## config.mk

```make
export PLATFORM = asap7
export DESIGN_NAME = mem_access_flat
export DESIGN_NICKNAME = d
export VERILOG_FILES = /design/src/rtl/mem_access_pkg.sv /design/src/rtl/mem_access_if.sv /design/src/rtl/mem_access_align.sv /design/src/rtl/mem_access.sv /design/src/flat_wrapper.sv
export SDC_FILE = /design/constraint.sdc
export NUM_CORES = 1
export LEC_CHECK = 0
export BUFFER_PORTS_ARGS = -buffer_cell BUFx4_ASAP7_75t_R
export CORE_ASPECT_RATIO = 2
export CORE_MARGIN = 1
export CORE_UTILIZATION = 30
export CORNER = TC
export DETAILED_ROUTE_END_ITERATION = 7
export SYNTH_ARGS = -nofsm -noshare
export SYNTH_HDL_FRONTEND = slang
export SYNTH_SLANG_ARGS = --single-unit
```

## constraint.sdc

```tcl
# times in ps, capacitances in fF
create_clock -name clk -period 650 [get_ports clk]
set_input_delay 65 -clock clk [delete_from_list [all_inputs] [get_ports clk]]
set_output_delay 65 -clock clk [all_outputs]
set_load 5 [all_outputs]
```

## src/rtl/mem_access_pkg.sv

```systemverilog
// Shared definitions for the memory-access stage: op encodings, access sizes,
// FSM states and small op-decoding helpers.
package mem_access_pkg;

    localparam int WBSEL_WIDTH = 2;

    localparam logic [1:0] SIZE_B = 2'd0;
    localparam logic [1:0] SIZE_H = 2'd1;
    localparam logic [1:0] SIZE_W = 2'd2;
    localparam logic [1:0] SIZE_D = 2'd3;

    typedef enum logic [3:0] {
        MEM_NONE = 4'd0,
        LB       = 4'd1,
        LH       = 4'd2,
        LW       = 4'd3,
        LD       = 4'd4,
        LBU      = 4'd5,
        LHU      = 4'd6,
        LWU      = 4'd7,
        SB       = 4'd8,
        SH       = 4'd9,
        SW       = 4'd10,
        SD       = 4'd11
    } mem_op_t;

    typedef enum logic [1:0] {
        IDLE  = 2'd0,
        WAIT  = 2'd1,
        DONE  = 2'd2,
        ABORT = 2'd3
    } state_t;

    function automatic logic mem_is_load(input mem_op_t op);
        return (op >= LB) && (op <= LWU);
    endfunction

    function automatic logic mem_is_store(input mem_op_t op);
        return (op >= SB) && (op <= SD);
    endfunction

    function automatic logic [1:0] mem_size(input mem_op_t op);
        logic [1:0] size;
        case (op)
            LH, LHU, SH: size = SIZE_H;
            LW, LWU, SW: size = SIZE_W;
            LD, SD:      size = SIZE_D;
            default:     size = SIZE_B;
        endcase
        return size;
    endfunction

endpackage

```

## src/rtl/mem_access_if.sv

```systemverilog
// Data-bus request/response bundle; the pipeline stage is the master and
// holds the request until the slave answers with dresp_valid.
interface mem_access_if #(
    parameter int ADDR_W = 64,
    parameter int DATA_W = 64
);
    logic                  dreq_valid;
    logic                  dreq_we;
    logic [ADDR_W-1:0]     dreq_addr;
    logic [1:0]            dreq_size;
    logic [DATA_W/8-1:0]   dreq_strobe;
    logic [DATA_W-1:0]     dreq_wdata;
    logic                  dresp_valid;
    logic [DATA_W-1:0]     dresp_data;

    modport master (
        output dreq_valid, dreq_we, dreq_addr, dreq_size, dreq_strobe, dreq_wdata,
        input  dresp_valid, dresp_data
    );

    modport slave (
        input  dreq_valid, dreq_we, dreq_addr, dreq_size, dreq_strobe, dreq_wdata,
        output dresp_valid, dresp_data
    );
endinterface

```

## src/rtl/mem_access_align.sv

```systemverilog
// Combinational byte-lane logic: alignment check, store strobe/data lane
// shifting and load extraction with sign/zero extension.
module mem_align
    import mem_access_pkg::*;
(
    input  mem_op_t     op,
    input  logic [2:0]  offset,
    input  logic [63:0] store_data,
    input  logic [63:0] load_data,
    output logic        misalign,
    output logic [1:0]  size,
    output logic [7:0]  strobe,
    output logic [63:0] wdata,
    output logic [63:0] load_value
);
    logic [3:0]  nbytes;
    logic [63:0] shifted;

    assign size   = mem_size(op);
    assign nbytes = 4'd1 << size;
    assign wdata  = store_data << {offset, 3'b000};
    assign shifted = load_data >> {offset, 3'b000};

    always_comb begin
        misalign = 1'b0;
        case (size)
            SIZE_H:  misalign = offset[0];
            SIZE_W:  misalign = |offset[1:0];
            SIZE_D:  misalign = |offset;
            default: misalign = 1'b0;
        endcase
    end

    // A lane is enabled when it falls inside [offset, offset + nbytes).
    for (genvar gi = 0; gi < 8; gi++) begin : g_strobe
        assign strobe[gi] = (4'(gi) >= {1'b0, offset}) &&
                            (4'(gi) < ({1'b0, offset} + nbytes));
    end

    always_comb begin
        load_value = shifted;
        case (op)
            LB:      load_value = {{56{shifted[7]}},  shifted[7:0]};
            LH:      load_value = {{48{shifted[15]}}, shifted[15:0]};
            LW:      load_value = {{32{shifted[31]}}, shifted[31:0]};
            LBU:     load_value = {56'd0, shifted[7:0]};
            LHU:     load_value = {48'd0, shifted[15:0]};
            LWU:     load_value = {32'd0, shifted[31:0]};
            default: load_value = shifted;
        endcase
    end
endmodule

```

## src/rtl/mem_access.sv

```systemverilog
// Memory-access pipeline stage: issues held bus requests for loads/stores,
// stalls the pipeline while outstanding and passes other instructions through.
module mem_access
    import mem_access_pkg::*;
#(
    parameter int ADDR_W = 64,
    parameter int DATA_W = 64
) (
    input  logic                   clk,
    input  logic                   rst,
    input  logic [5:0]             stall,
    input  logic                   flush,
    input  mem_op_t                mem_op_i,
    input  logic [ADDR_W-1:0]      addr_i,
    input  logic [DATA_W-1:0]      store_data_i,
    input  logic [WBSEL_WIDTH-1:0] WBsel_i,
    input  logic                   RFwe_i,
    input  logic [4:0]             rdaddr_i,
    input  logic [31:0]            inst_i,
    input  logic [ADDR_W-1:0]      inst_addr_i,
    mem_access_if.master           bus,
    output logic                   stallreq_mem,
    output logic                   misalign_o,
    output logic [WBSEL_WIDTH-1:0] WBsel_o,
    output logic                   RFwe_o,
    output logic [4:0]             rdaddr_o,
    output logic [DATA_W-1:0]      rd_wdata_o,
    output logic [31:0]            inst_o,
    output logic [ADDR_W-1:0]      inst_addr_o
);
    state_t                   state_reg;
    logic                     dreq_valid_reg;
    logic                     dreq_we_reg;
    logic [ADDR_W-1:0]        dreq_addr_reg;
    logic [1:0]               dreq_size_reg;
    logic [7:0]               dreq_strobe_reg;
    logic [DATA_W-1:0]        dreq_wdata_reg;
    logic [DATA_W-1:0]        data_reg;
    mem_op_t                  op_reg;
    logic [2:0]               off_reg;
    logic [WBSEL_WIDTH-1:0]   wbsel_reg;
    logic                     rfwe_reg;
    logic [4:0]               rdaddr_reg;
    logic [31:0]              inst_reg;
    logic [ADDR_W-1:0]        inst_addr_reg;

    mem_op_t                  align_op;
    logic [2:0]               align_off;
    logic                     align_misalign;
    logic [1:0]               align_size;
    logic [7:0]               align_strobe;
    logic [63:0]              align_wdata;
    logic [63:0]              align_load;
    logic                     is_mem;
    logic                     start;
    logic                     in_idle;
    logic                     rfwe_raw;
    logic                     unused_stall;

    assign unused_stall = ^{stall[5], stall[3:0]};

    // Only one access is in flight, so the aligner serves the incoming op in
    // IDLE and the latched op (for load extraction) everywhere else.
    assign in_idle   = (state_reg == IDLE);
    assign align_op  = in_idle ? mem_op_i : op_reg;
    assign align_off = in_idle ? addr_i[2:0] : off_reg;

    mem_align u_align (
        .op         (align_op),
        .offset     (align_off),
        .store_data (store_data_i),
        .load_data  (bus.dresp_data),
        .misalign   (align_misalign),
        .size       (align_size),
        .strobe     (align_strobe),
        .wdata      (align_wdata),
        .load_value (align_load)
    );

    assign is_mem = mem_is_load(mem_op_i) || mem_is_store(mem_op_i);
    assign start  = in_idle && is_mem && !align_misalign && !flush;

    always_ff @(posedge clk) begin
        if (rst) begin
            state_reg       <= IDLE;
            dreq_valid_reg  <= 1'b0;
            dreq_we_reg     <= 1'b0;
            dreq_addr_reg   <= '0;
            dreq_size_reg   <= '0;
            dreq_strobe_reg <= '0;
            dreq_wdata_reg  <= '0;
            data_reg        <= '0;
            op_reg          <= MEM_NONE;
            off_reg         <= '0;
            wbsel_reg       <= '0;
            rfwe_reg        <= 1'b0;
            rdaddr_reg      <= '0;
            inst_reg        <= '0;
            inst_addr_reg   <= '0;
        end else begin
            case (state_reg)
                IDLE: begin
                    if (start) begin
                        state_reg       <= WAIT;
                        dreq_valid_reg  <= 1'b1;
                        dreq_we_reg     <= mem_is_store(mem_op_i);
                        dreq_addr_reg   <= {addr_i[ADDR_W-1:3], 3'b000};
                        dreq_size_reg   <= align_size;
                        dreq_strobe_reg <= align_strobe;
                        dreq_wdata_reg  <= align_wdata;
                        op_reg          <= mem_op_i;
                        off_reg         <= addr_i[2:0];
                        wbsel_reg       <= WBsel_i;
                        rfwe_reg        <= RFwe_i;
                        rdaddr_reg      <= rdaddr_i;
                        inst_reg        <= inst_i;
                        inst_addr_reg   <= inst_addr_i;
                    end
                end
                WAIT: begin
                    if (bus.dresp_valid) begin
                        dreq_valid_reg <= 1'b0;
                        state_reg      <= flush ? IDLE : DONE;
                        if (!flush && mem_is_load(op_reg))
                            data_reg <= align_load;
                    end else if (flush) begin
                        state_reg <= ABORT;
                    end
                end
                ABORT: begin
                    if (bus.dresp_valid) begin
                        dreq_valid_reg <= 1'b0;
                        state_reg      <= IDLE;
                    end
                end
                DONE: begin
                    if (!stall[4] || flush)
                        state_reg <= IDLE;
                end
                default: state_reg <= IDLE;
            endcase
        end
    end

    assign bus.dreq_valid  = dreq_valid_reg;
    assign bus.dreq_we     = dreq_we_reg;
    assign bus.dreq_addr   = dreq_addr_reg;
    assign bus.dreq_size   = dreq_size_reg;
    assign bus.dreq_strobe = dreq_strobe_reg;
    assign bus.dreq_wdata  = dreq_wdata_reg;

    assign stallreq_mem = start || (state_reg == WAIT) || (state_reg == ABORT);
    assign misalign_o   = in_idle && is_mem && align_misalign && !rst;

    always_comb begin
        WBsel_o     = WBsel_i;
        rfwe_raw    = RFwe_i;
        rdaddr_o    = rdaddr_i;
        rd_wdata_o  = DATA_W'(addr_i);
        inst_o      = inst_i;
        inst_addr_o = inst_addr_i;
        if (!in_idle) begin
            WBsel_o     = wbsel_reg;
            rfwe_raw    = rfwe_reg;
            rdaddr_o    = rdaddr_reg;
            rd_wdata_o  = data_reg;
            inst_o      = inst_reg;
            inst_addr_o = inst_addr_reg;
        end
    end

    // Bubbles emitted while stalled, aborted, trapped or in reset never write.
    assign RFwe_o = rfwe_raw && !rst && !stallreq_mem &&
                    (state_reg != ABORT) && !misalign_o;
endmodule

```

## src/flat_wrapper.sv

```systemverilog
// flat-port wrapper written by rule: the top's interface ports become plain ports
module mem_access_flat import mem_access_pkg::*;
#(
    parameter int ADDR_W = 64,
    parameter int DATA_W = 64
)
  (clk, rst, stall, flush, mem_op_i, addr_i, store_data_i, WBsel_i, RFwe_i, rdaddr_i, inst_i, inst_addr_i, stallreq_mem, misalign_o, WBsel_o, RFwe_o, rdaddr_o, rd_wdata_o, inst_o, inst_addr_o, bus_dreq_valid, bus_dreq_we, bus_dreq_addr, bus_dreq_size, bus_dreq_strobe, bus_dreq_wdata, bus_dresp_valid, bus_dresp_data);
  mem_access_if #(.ADDR_W(ADDR_W), .DATA_W(DATA_W)) bus_i ();
  input  logic clk;
  input  logic rst;
  input  logic [5:0] stall;
  input  logic flush;
  input  mem_op_t mem_op_i;
  input  logic [ADDR_W-1:0] addr_i;
  input  logic [DATA_W-1:0] store_data_i;
  input  logic [WBSEL_WIDTH-1:0] WBsel_i;
  input  logic RFwe_i;
  input  logic [4:0] rdaddr_i;
  input  logic [31:0] inst_i;
  input  logic [ADDR_W-1:0] inst_addr_i;
  output logic stallreq_mem;
  output logic misalign_o;
  output logic [WBSEL_WIDTH-1:0] WBsel_o;
  output logic RFwe_o;
  output logic [4:0] rdaddr_o;
  output logic [DATA_W-1:0] rd_wdata_o;
  output logic [31:0] inst_o;
  output logic [ADDR_W-1:0] inst_addr_o;
  output wire logic [$bits(bus_i.dreq_valid)-1:0] bus_dreq_valid;
  output wire logic [$bits(bus_i.dreq_we)-1:0] bus_dreq_we;
  output wire logic [$bits(bus_i.dreq_addr)-1:0] bus_dreq_addr;
  output wire logic [$bits(bus_i.dreq_size)-1:0] bus_dreq_size;
  output wire logic [$bits(bus_i.dreq_strobe)-1:0] bus_dreq_strobe;
  output wire logic [$bits(bus_i.dreq_wdata)-1:0] bus_dreq_wdata;
  input wire logic [$bits(bus_i.dresp_valid)-1:0] bus_dresp_valid;
  input wire logic [$bits(bus_i.dresp_data)-1:0] bus_dresp_data;
  assign bus_dreq_valid = bus_i.dreq_valid;
  assign bus_dreq_we = bus_i.dreq_we;
  assign bus_dreq_addr = bus_i.dreq_addr;
  assign bus_dreq_size = bus_i.dreq_size;
  assign bus_dreq_strobe = bus_i.dreq_strobe;
  assign bus_dreq_wdata = bus_i.dreq_wdata;
  assign bus_i.dresp_valid = bus_dresp_valid;
  assign bus_i.dresp_data = bus_dresp_data;
  mem_access #(.ADDR_W(ADDR_W), .DATA_W(DATA_W)) u_core (.clk(clk), .rst(rst), .stall(stall), .flush(flush), .mem_op_i(mem_op_i), .addr_i(addr_i), .store_data_i(store_data_i), .WBsel_i(WBsel_i), .RFwe_i(RFwe_i), .rdaddr_i(rdaddr_i), .inst_i(inst_i), .inst_addr_i(inst_addr_i), .bus(bus_i), .stallreq_mem(stallreq_mem), .misalign_o(misalign_o), .WBsel_o(WBsel_o), .RFwe_o(RFwe_o), .rdaddr_o(rdaddr_o), .rd_wdata_o(rd_wdata_o), .inst_o(inst_o), .inst_addr_o(inst_addr_o));
endmodule
```

======== Word level (Yosys, flattened, before mapping) ========
Memory sizes are Yosys's and may differ from the RTL's.
Cells that the tools add are included.
storage, ports and cells
  memories ................................ 1
  memory bits (read-only) ................. 32
  logic and storage cells ................. 118
  RAM bits ................................ 0
  register bits ........................... 314
  bits in latches ......................... 0
  input port bits ......................... 310
memory list
  name              words  bits a word  read ports  clocked after memory_dff  write ports  line                  RTL
  (name not given)  16     2            1           0                         0            mem_access_pkg.sv:44  case (op)
cells by class
  muxes and demuxes ....................... 20
  multiply operators ...................... 0
  reductions and logical operators ........ 39
  $add $sub $neg .......................... 1
  div/mod/pow operators ................... 0
  shifts and indexed selects .............. 3
  equal/unequal tests ..................... 18
  order comparisons ....................... 21
  bitwise gates (word level) .............. 0
operator list
  operator                                              count
  one-hot mux 64 bit (6 select lines)                   1
  two-way mux 64 bit                                    2
  left shift 64 x 6 -> 64 bit                           1
  right shift 64 x 6 -> 64 bit                          1
  two-way mux 32 bit                                    1
  logical AND 1 bit                                     20
  < comparator 3 x 4 -> 1 bit (first input constant)    4
  two-way mux 2 bit                                     7
  equality test 4 x 3 -> 1 bit (second input constant)  3
  >= comparator 3 bit (first input constant)            3
  equality test 2 bit (second input constant)           4
  equality test 4 x 2 -> 1 bit (second input constant)  2
  >= comparator 4 x 1 -> 1 bit (second input constant)  2
  <= comparator 4 x 3 -> 1 bit (second input constant)  2
  < comparator 1 x 4 -> 1 bit (first input constant)    2
  < comparator 2 x 4 -> 1 bit (first input constant)    2
  one-hot mux 2 bit (4 select lines)                    1
  >= comparator 1 x 3 -> 1 bit (first input constant)   2
  >= comparator 2 x 3 -> 1 bit (first input constant)   2
  logical NOT 1 bit                                     6
  != test 2 x 1 -> 1 bit (second input constant)        3
  AND reduction 3 bit                                   2
  two-way mux 5 bit                                     1
  adder 3 x 4 -> 4 bit                                  1
  other kinds (19)                                      27

======== Depth between registers and ports, before layout ========
Gate-level depths: netlist of the first run.
An unclocked memory read counts as a cell.
  word-level depth ........................ 14
  gate-level depth with buffers ........... 17

======== Cells and area by module ========
From an unflattened synthesis of the first run, not the netlist that was laid out.
unflattened totals
  cells, all modules ...................... 2555
  area total of the unflattened synthesis .. 289.909 um^2
by module, submodules not included
  module      instances  cells an instance  area an instance (um^2)  seq. area each (um^2)
  mem_access  1          1784               216.863                  91.562
  mem_align   1          771                73.046                   0.000

======== Worst setup path after synthesis of the first run ========
OpenSTA, ideal clock, no wires.
  path type ............................... flip-flop to flip-flop
  start point ............................. reg u_core.state_reg[1]
  end point ............................... reg u_core.dreq_strobe_reg[5], in the netlist u_core.bus.dreq_strobe[5]
  data arrival time ....................... 554.7 ps
  path slack .............................. 74.8 ps
  stages on the path, launching flop included .. 17
  required time ........................... 629.5 ps
  path buffers ............................ 5
  clock period less this slack ............ 575.2 ps
  cells stage by stage .................... DFFHQNx1 -> AND2x4 -> BUFx3 -> NAND2x1 -> AND2x2 -> BUFx2 -> BUFx2 -> BUFx2 -> NAND2x1 -> NAND2x1 -> FAx1 -> NAND2x1 -> AO221x1 -> BUFx2 -> OA211x2 -> AND4x1 -> AO33x2
between the ends
  cells in the longest elaborated chain, start to end .. 9
  elaborated cells between the ends (all ways) .. 20
  those cells by class .................... add/sub (1); order compare (2); eq/ne (3); shift (1); mux (3); reduce/logical (9); memory (1)
RTL lines
  item                                                                          line                                 RTL
  start: declaration                                                            mem_access.sv:31                     state_t state_reg;
  start signal: assignment                                                      mem_access.sv:123                    state_reg <= flush ? IDLE : DONE;
  logical NOT 2 bit (*)                                                         mem_access.sv:64, mem_access.sv:101
  parallel branches: the longest is 8 deep, another holds adder 3 x 4 -> 4 bit  -
  end signal: assignment                                                        mem_access.sv:109                    dreq_strobe_reg <= align_strobe;
  end: declaration                                                              mem_access.sv:36                     logic [7:0] dreq_strobe_reg;
Mark *: on every way between the ends.
A chain may end at the register's enable or synchronous reset.

======== Final worst setup path of the first run ========
  start point ............................. reg u_core.state_reg[1]
  end point ............................... out inst_addr_o[34]
between the ends
  cells in the longest elaborated chain, start to end .. 2
RTL lines
  item                line                RTL
  logical NOT 2 bit   mem_access.sv:64    assign in_idle = (state_reg == IDLE);
  two-way mux 64 bit  mem_access.sv:162   if (!in_idle) begin
  end: declaration    flat_wrapper.sv:28  output logic [ADDR_W-1:0] inst_addr_o;
Every way passes these cells.

==> flow_summary.json, run 1 <==
{
  "yosysTopAreaCell": "DFFHQNx1",
  "yosys.area_share.simple_pct": 20.3,
  "cts_max_level": 1,
  "synth_compound_area_share_pct": 38.9,
  "cts_tree": "done",
  "cp_max_fo": 122,
  "powerDensity_mw_per_mm2": 7210,
  "crit_chain": "NAND2x2 -> BUFx6f -> BUFx10 -> OA21x2 -> BUFx4",
  "ant_nets": 0,
  "cts_resized": 0,
  "drtPass1Iterations": 4,
  "drive_gt1_share_pct": 39.5,
  "cp_data_arrival_time_ps": 554,
  "cp-end-kind": "output pin",
  "synth_ff_type": "DFFHQNx1",
  "worst_pin_slew_ps": 337,
  "fin_crit_ps": 619,
  "grt_pass1_wl_um": 16000,
  "vias_per_cell": 8.10,
  "clock-sinks": 314,
  "avgSynthCellArea_sq_um": 0.125,
  "leakage_uw": 0.332,
  "via_count": 26700,
  "violations": "max-slew violations",
  "cpMaxStageDelayCell": "DFFHQNx1",
  "status": "finished with violations",
  "setup_viol": 0,
  "overflow": 0,
  "ir_worst_vdd_uv": 2530,
  "wl_per_cell_um": 3.50,
  "finalClockSkew_ps": 8.69,
  "yosysWarnings": 1,
  "clockBufferDepth": 3,
  "io_pins": 620,
  "synth-seq-area-share_pct": 28.7,
  "cts_root_buffer": "BUFx16f",
  "final_cell_mix": "610 x BUFx4, 343 x INVx1, 314 x DFFHQNx1, 249 x OA21x2, 234 x NAND2x1",
  "place_hpwl_um": 8570,
  "core_sq_mm": 0.00106,
  "clock.fmax_ghz": 1.62,
  "maxCapViolations": 0,
  "syn_inst": 2541,
  "synth_seq_cells": 314,
  "synth_comb_area_leader": "compound AO/OA/AOI/OAI gates",
  "wl_um": 11600,
  "hold_buffers": 0,
  "insertion_delay_ps": 82,
  "final_common_cell": "BUFx4",
  "first_global_vias": 24000,
  "hold_ws_ps": 20.5,
  "portBuffers": 611,
  "synthXorXnorAreaFrac_pct": 0.151,
  "path_class": "reg2out",
  "gp_congestion": 0.584,
  "grt_max_degree": 123,
  "numCtsBuffers": 18,
  "postCtsSetupRepairBufs": 0,
  "finalCritPeriodShare_pct": 95.2,
  "diodes": 0,
  "start_util_pct": 30.2,
  "post-route-drc-count": 0,
  "critPathMaxStageDelay_ps": 74,
  "yosys.cell_types.count": 41,
  "die_y_um": 48.1,
  "area_growth_pct": 20.7,
  "die_w_um": 25.0,
  "rsz0062_at_grt": "false",
  "synth_area_leaders": "DFFHQNx1 29%, AOI211x1 10%, OA21x2 8.0%",
  "final_nets": 3260,
  "worst_hold_path_type": "in2reg",
  "slew_headroom_pct": -5.46,
  "async_reset_ff_share_pct": 0,
  "core.rowCount": 170,
  "finalSetupTns_ps": 0,
  "finalHoldViolCount": 0,
  "grt_usage_pct": 11.0,
  "required_ps": 585,
  "path_clk_slew_ps": 17,
  "synthesis.area_sq_um": 319,
  "synthAdderAreaFrac_pct": 0.0641,
  "start_kind": "register",
  "drt_iter0_markers": 474,
  "die_area_sq_mm": 0.00120,
  "yosysTopAreaCellShare_pct": 28.7,
  "slew_viol_final": 36
}
==> worst max-delay path: cells and delay by family (launching register included) <==
kind | cells | cell delay [ps]
buffers and inverters | 3 | 156
flip-flops | 1 | 74
AO/OA/AOI/OAI | 1 | 58
AND/OR/NAND/NOR | 1 | 55
==> cells in the mapped netlist, types with 7 or more instances <==
library cell	n
AOI211x1	184
OA211x2	70
AOI21x1	57
AO21x1	103
AND3x1	139
AO31x2	65
NOR2x1	12
AND4x1	171
OR3x1	44
NAND2x1	234
AO221x1	14
AO22x1	17
OR5x1	17
AO32x1	11
DFFHQNx1	314
AOI221x1	58
OR2x2	14
BUFx6f	20
BUFx2	255
AO222x2	23
OR4x1	26
AND2x2	27
INVx1	345
OAI21x1	38
OA21x2	249
BUFx3	7
==> kinds of logic after synthesis <==
group | count (synthesis)
buffers and inverters | 631
adders and majority gates | 1
and+or+nand+nor | 693
AOI/OAI and AO/OA | 898
other | 1
xor gates and xnor gates | 3
DFF | 314
==> power breakdown <==
group          switching, uW  internal, uW  total (uW)
combinational            853           608        1460
clock                    220           321         541
sequential              56.1           716         772
total                   1130          1640        2770
==> stage by stage <==
| step | total power (uW) | util [%] | setup slack, ps | cell area [sq um] | std cells |
|---|---|---|---|---|---|
| 6_report | 2770 | 36.4 | 31.0 | 385 | 3300 |
| 5_1_grt | 2850 | 36.4 | 11.3 | 385 | 3300 |
| 4_1_cts | 2780 | 36.4 | 27.4 | 385 | 3300 |
| 3_5_place_dp | 2250 | 35.5 | 100 | 375 | 3269 |
| 3_3_place_gp | 2250 | 35.5 | 104 | 375 | 3269 |
| 2_1_floorplan | 1870 | - | 74.8 | 319 | 2543 |
==> final timing paths <==
kind                                  from                         to  slack [ps]  depth (start not counted)
setup / recovery       u_core.state_reg[1]            inst_addr_o[34]          31                          5
hold reg to reg   u_core.bus.dreq_addr[12]   u_core.bus.dreq_addr[12]          58                          1
setup reg to reg       u_core.state_reg[1]  u_core.bus.dreq_wdata[57]          62                          9
hold / removal                         rst   u_core.inst_addr_reg[15]          20                          2
==> metal layers <==
layer	up-vias	track usage, %	wire [um]
M7	-	0	0
M1	9934	-	-
M4	299	4.92	1450
M6	0	0	4
M3	1779	23.1	5700
M5	2	3.20	519
M2	14700	22.4	3890
==> layout make-up <==
type                            count  area (sq um)
Clock buffer                       27          9.29
Clock inverter                      4         0.335
Fill cell                        5134           671
Inverter                          345          15.1
Multi-Input combinational cell   1595           189
Sequential cell                   314          91.6
Tap cell                          340          9.91
Tie cell                            3         0.131
Timing Repair Buffer              672          69.1
Power figures use the tool's default switching activity.
==> inputs of run 2 (changes only) <==
==> constraint.sdc (replaced) <==
# times in ps, capacitances in fF
create_clock -name clk -period 800 [get_ports clk]
set_input_delay 80 -clock clk [delete_from_list [all_inputs] [get_ports clk]]
set_output_delay 80 -clock clk [all_outputs]
set_load 5 [all_outputs]
==> run 2 against run 1 <==
  * The run still ends with max-slew violations unresolved
  * Highest routed layer is now M7
  * Sequential share of layout area increased by 0.063 points
  * Global-route usage decreased by 0.13 points
  * Power decreased by 18%
  * Die area unchanged
==> flow_summary.json, run 2 (synthesized netlist as in run 1, its figures left out) <==
{
  "status": "finished with violations",
  "violations": "max-slew violations",
  "worst_r2r_startpoint": "u_core.state_reg[0]",
  "maxCapViolations": 0,
  "r2r_slack_ps": 159,
  "wl_m3_um": 5540,
  "final_area_sq_um": 384,
  "worst_pin_slew_ps": 330,
  "place_hpwl_um": 8430,
  "finalClockSkew_ps": 9.02,
  "critPathMaxStageDelay_ps": 90,
  "cts_root_buffer": "BUFx16f",
  "grt_usage_pct": 10.9,
  "reg2regPathDepth": 12,
  "insertion_delay_ps": 80,
  "cp_data_arrival_time_ps": 603,
  "portBuffers": 611,
  "setup_viol": 0,
  "leakage_uw": 0.330,
  "pwr-share-comb_pct": 51.6,
  "first_global_vias": 23700,
  "clockBufferDepth": 3,
  "p_clk_share_pct": 20.8,
  "cp-end-kind": "output pin",
  "rsz0062_at_grt": "false",
  "cts_resized": 0,
  "fin_crit_ps": 683,
  "wl_um": 11500,
  "start_util_pct": 30.2,
  "io_pins": 620,
  "final_cell_mix": "610 x BUFx4, 343 x INVx1, 314 x DFFHQNx1, 249 x OA21x2, 234 x NAND2x1",
  "cp-endpoint": "RFwe_o",
  "slew_headroom_pct": -3.04,
  "cp_max_fo": 55,
  "via_count": 26400,
  "path_clk_slew_ps": 16,
  "pwr-share-seq_pct": 27.6,
  "finalHoldViolCount": 0,
  "swShare_pct": 40.2,
  "hold_buffers": 0,
  "power.internal_uw": 1360,
  "final_common_cell": "BUFx4",
  "cts_tree": "done",
  "finalSetupTns_ps": 0,
  "drtPass1Iterations": 4,
  "finalCritPeriodShare_pct": 85.4,
  "cp-startpoint": "u_core.state_reg[0]",
  "core.rowCount": 170,
  "regToRegEndpoint": "u_core.bus.dreq_strobe[5]",
  "gp_congestion": 0.590,
  "post-route-drc-count": 0,
  "clock.fmax_ghz": 1.46,
  "grt_max_degree": 118,
  "die_y_um": 48.1,
  "required_ps": 720,
  "wl_m2_um": 3910,
  "ir_worst_vdd_uv": 2290,
  "drt_iter0_markers": 398,
  "ant_nets": 0,
  "grt_pass1_wl_um": 15900,
  "drive_gt1_share_pct": 39.1,
  "wl_m4_um": 1470,
  "clock-sinks": 314,
  "diodes": 0,
  "cpMaxStageDelayCell": "DFFHQNx1",
  "die_area_sq_mm": 0.00120,
  "area_growth_pct": 20.4,
  "core_sq_mm": 0.00106,
  "start_kind": "register",
  "postCtsSetupRepairBufs": 0,
  "slew_viol_final": 27,
  "path_class": "reg2out",
  "vias_per_cell": 8.03,
  "post_dp_cell_area_sq_um": 373,
  "numCtsBuffers": 18,
  "fin_cells": 3282,
  "wl_per_cell_um": 3.49,
  "die_w_um": 25.0,
  "p_switching_uw": 914,
  "cts_max_level": 1,
  "dp.cells": 3250,
  "crit_chain": "NAND2x2 -> NAND2x1 -> AND2x2 -> BUFx6f -> AND3x1 -> OR4x1 -> AO21x2 -> AND4x1 -> BUFx4",
  "worst_hold_path_type": "in2reg",
  "overflow": 0,
  "final_nets": 3241,
  "powerDensity_mw_per_mm2": 5930
}
==> run 2: cell types whose count changed in the layout (fill, tap and decap cells not counted), sizes merged <==
cell | before | now
BUF | 699 | 684
INV | 349 | 346
==> run 2: worst min path at each step <==
stage	from	end	slack (ps)	cells after the start
final	bus_dresp_valid	u_core.state_reg[0]	36	3
after global routing	bus_dresp_valid	u_core.state_reg[0]	29	3
after CTS	bus_dresp_valid	u_core.state_reg[0]	28	3
after detailed placement	u_core.bus.dreq_addr[12]	u_core.bus.dreq_addr[12]	58	1
after global placement	u_core.bus.dreq_addr[39]	u_core.bus.dreq_addr[39]	58	1
after floorplan	u_core.bus.dreq_addr[5]	u_core.bus.dreq_addr[5]	57	1
==> run 2: final cells by class <==
type                            instances  area, sq um
Clock buffer                           31         10.5
Clock inverter                          1       0.0729
Fill cell                            5102          672
Inverter                              345         15.1
Multi-Input combinational cell       1595          189
Sequential cell                       314         91.6
Tap cell                              340         9.91
Tie cell                                3        0.131
Timing Repair Buffer                  653         67.1
==> run 2: critical path: cells and delay by family, from the launching register on <==
kind,cells,cell delay (ps)
and+or+nand+nor,6,288
AOI/OAI and AO/OA,1,51
buffers and inverters,2,73
DFF,1,90
==> run 2: stage by stage <==
step | power [uW] | hold WS (ps) | setup WS (ps) | utilization [%]
6_report | 2270 | 36.0 | 117 | 36.3
5_1_grt | 2340 | 29.5 | 91.9 | 36.3
4_1_cts | 2280 | 27.9 | 109 | 36.3
3_5_place_dp | 1820 | 58.1 | 161 | 35.3
3_3_place_gp | 1810 | 58.3 | 165 | 35.3
2_1_floorplan | 1520 | 56.6 | 225 | -
==> run 2: power by group through the flow <==
stage / logic, uW / registers [uW] / clock network [uW]
after floorplan: 883 / 638 / 0
after detailed placement: 1170 / 645 / 0
final: 1170 / 628 / 472
after global routing: 1210 / 631 / 491
after CTS: 1170 / 629 / 480
after global placement: 1170 / 644 / 0
==> run 2: routing by layer <==
| layer | global-route usage (%) | vias up | part of all wire (%) |
|---|---|---|---|
| M4 | 5.32 | 283 | 13 |
| M5 | 3.19 | 6 | 4.5 |
| M6 | 0 | 4 | 0 |
| M1 | - | 9897 | - |
| M7 | 0.192 | - | 0.19 |
| M2 | 22.2 | 14500 | 34 |
| M3 | 22.4 | 1718 | 48 |
==> inputs of run 3 (changes only) <==
--- a/config.mk
+++ b/config.mk
@@ -6,11 +6,12 @@
 export NUM_CORES = 1
 export LEC_CHECK = 0
 export BUFFER_PORTS_ARGS = -buffer_cell BUFx4_ASAP7_75t_R
-export CORE_ASPECT_RATIO = 2
+export CORE_ASPECT_RATIO = 1.4
 export CORE_MARGIN = 1
 export CORE_UTILIZATION = 30
 export CORNER = TC
 export DETAILED_ROUTE_END_ITERATION = 7
+export MAX_ROUTING_LAYER = M5
 export SYNTH_ARGS = -nofsm -noshare
 export SYNTH_HDL_FRONTEND = slang
 export SYNTH_SLANG_ARGS = --single-unit
==> run 3 against run 2 <==
  * The flow now finishes without violations
  * Wire length down 3.7%
  * Largest power group unchanged
  * Global-route usage up 2.8 points
  * Non-clock buffer count down 2
==> flow_summary.json, run 3 (synthesized netlist as in run 1, its figures left out) <==
{
  "status": "complete, no violations",
  "wl_per_cell_um": 3.34,
  "gp_congestion": 0.639,
  "core.rowCount": 142,
  "start_util_pct": 30.2,
  "n_fill_cell": 5129,
  "die_y_um": 40.6,
  "numCtsBuffers": 20,
  "swShare_pct": 41.8,
  "cts_max_level": 1,
  "cp_max_fo": 108,
  "min_path_cells": 3,
  "slew_viol_final": 0,
  "required_ps": 720,
  "final_common_cell": "BUFx4",
  "hold_buffers": 0,
  "postCtsSetupRepairBufs": 0,
  "post_dp_cell_area_sq_um": 374,
  "cts_root_buffer": "BUFx8",
  "worst_pin_slew_ps": 310,
  "finalClockSkew_ps": 9.73,
  "io_pins": 620,
  "maxCapViolations": 0,
  "die_area_sq_mm": 0.00120,
  "cts_resized": 0,
  "reg2regPathDepth": 10,
  "p_clk_share_pct": 18.1,
  "ant_nets": 0,
  "wl_m3_um": 4670,
  "hold_ws_ps": 19.2,
  "seq_area_sq_um": 91.6,
  "diodes": 0,
  "clock-sinks": 314,
  "pwr-share-seq_pct": 28.4,
  "p_switching_uw": 922,
  "place_hpwl_um": 7990,
  "core_sq_mm": 0.00105,
  "fin_crit_ps": 786,
  "vias_per_cell": 8.09,
  "drtPass1Iterations": 4,
  "final_cell_mix": "610 x BUFx4, 343 x INVx1, 314 x DFFHQNx1, 249 x OA21x2, 234 x NAND2x1",
  "drt_iter0_markers": 684,
  "grt_usage_pct": 13.7,
  "first_global_vias": 23000,
  "start_kind": "register",
  "leakage_uw": 0.328,
  "power.internal_uw": 1280,
  "ir_worst_vdd_uv": 3470,
  "pre_cts_ws_ps": 164,
  "wl_um": 11000,
  "insertion_delay_ps": 95,
  "overflow": 0,
  "cp-startpoint": "u_core.state_reg[0]",
  "clockBufferDepth": 3,
  "cp_data_arrival_time_ps": 706,
  "wl_m4_um": 1300,
  "via_count": 26700,
  "powerDensity_mw_per_mm2": 5760,
  "final_area_sq_um": 383,
  "cp-end-kind": "output pin",
  "final_nets": 3241,
  "area_growth_pct": 20.3,
  "multi_input_area_sq_um": 189,
  "setup_viol": 0,
  "slew_headroom_pct": 3.03,
  "path_class": "reg2out",
  "finalCritPeriodShare_pct": 98.2,
  "min-delay-start": "bus_dresp_valid",
  "die_w_um": 29.5,
  "post-route-drc-count": 0,
  "pwr-share-comb_pct": 53.4,
  "worst_hold_path_type": "in2reg",
  "drive_gt1_share_pct": 39.1,
  "portBuffers": 611,
  "worst_slack_ps": 14.3,
  "grt_max_degree": 125,
  "rsz0062_at_grt": "false",
  "worst_r2r_startpoint": "u_core.state_reg[0]",
  "finalHoldViolCount": 0,
  "wl_m2_um": 4750,
  "power_uw": 2210,
  "path_clk_slew_ps": 19,
  "grt_pass1_wl_um": 15500,
  "cts_tree": "done",
  "clock.fmax_ghz": 1.27,
  "finalSetupTns_ps": 0
}
[run 3: cell count changes in the layout (fill, tap and decap cells not counted), sizes merged]
cell / before / now
CKINVDC: 0 / 2
INV: 346 / 350
BUF: 684 / 680
[run 3: layout make-up]
type	count	share of cell area (%)
multi-input cells	1595	49.4
inverters	345	3.95
well taps	356	2.71
clock buffers	29	2.04
clock inverters	7	0.327
flip-flops and latches	314	23.9
tie cells	3	0.0342
repair buffers	651	17.7
[run 3: layer usage]
layer | GRT usage, % | share of wire, % | vias up
M7 | - | 0 | -
M6 | - | 0 | 0
M5 | 2.02 | 2.9 | 0
M4 | 3.78 | 12 | 245
M3 | 18.5 | 42 | 1802
M2 | 27.4 | 43 | 14700
M1 | - | - | 9899
[run 3: power groups by stage]
stage | clock network (uW) | registers (uW) | logic [uW]
final | 400 | 627 | 1180
after global routing | 421 | 630 | 1220
after CTS | 407 | 628 | 1180
after detailed placement | 0 | 644 | 1170
after global placement | 0 | 644 | 1170
after floorplan | 0 | 638 | 883
[run 3: critical path, stage by stage, from the launching register on]
cell and delay, ps:
DFFHQNx1 89, NAND2x2 61, BUFx3 48, NAND2x1 19
BUFx6f 33, NAND2x1 57, NAND2x1 16, BUFx3 34
AOI21x1 21, BUFx10 37, AO21x1 38, AND4x1 36
BUFx4 32
[run 3: per-stage QoR]
| stage | utilization (%) | cells |
|---|---|---|
| global placement | 35.5 | 3263 |
| floorplan | - | 2543 |
| finish | 36.4 | 3300 |
| global route | 36.4 | 3300 |
| CTS | 36.3 | 3299 |
| detailed placement | 35.5 | 3263 |
[run 3: path summary, 6_finish.rpt]
kind	endpoint	slack, ps
worst max-delay path	RFwe_o	14
worst min-delay path	u_core.state_reg[0]	19
worst max register to register	u_core.bus.dreq_wdata[30]	85
worst min register to register	u_core.bus.dreq_addr[6]	58
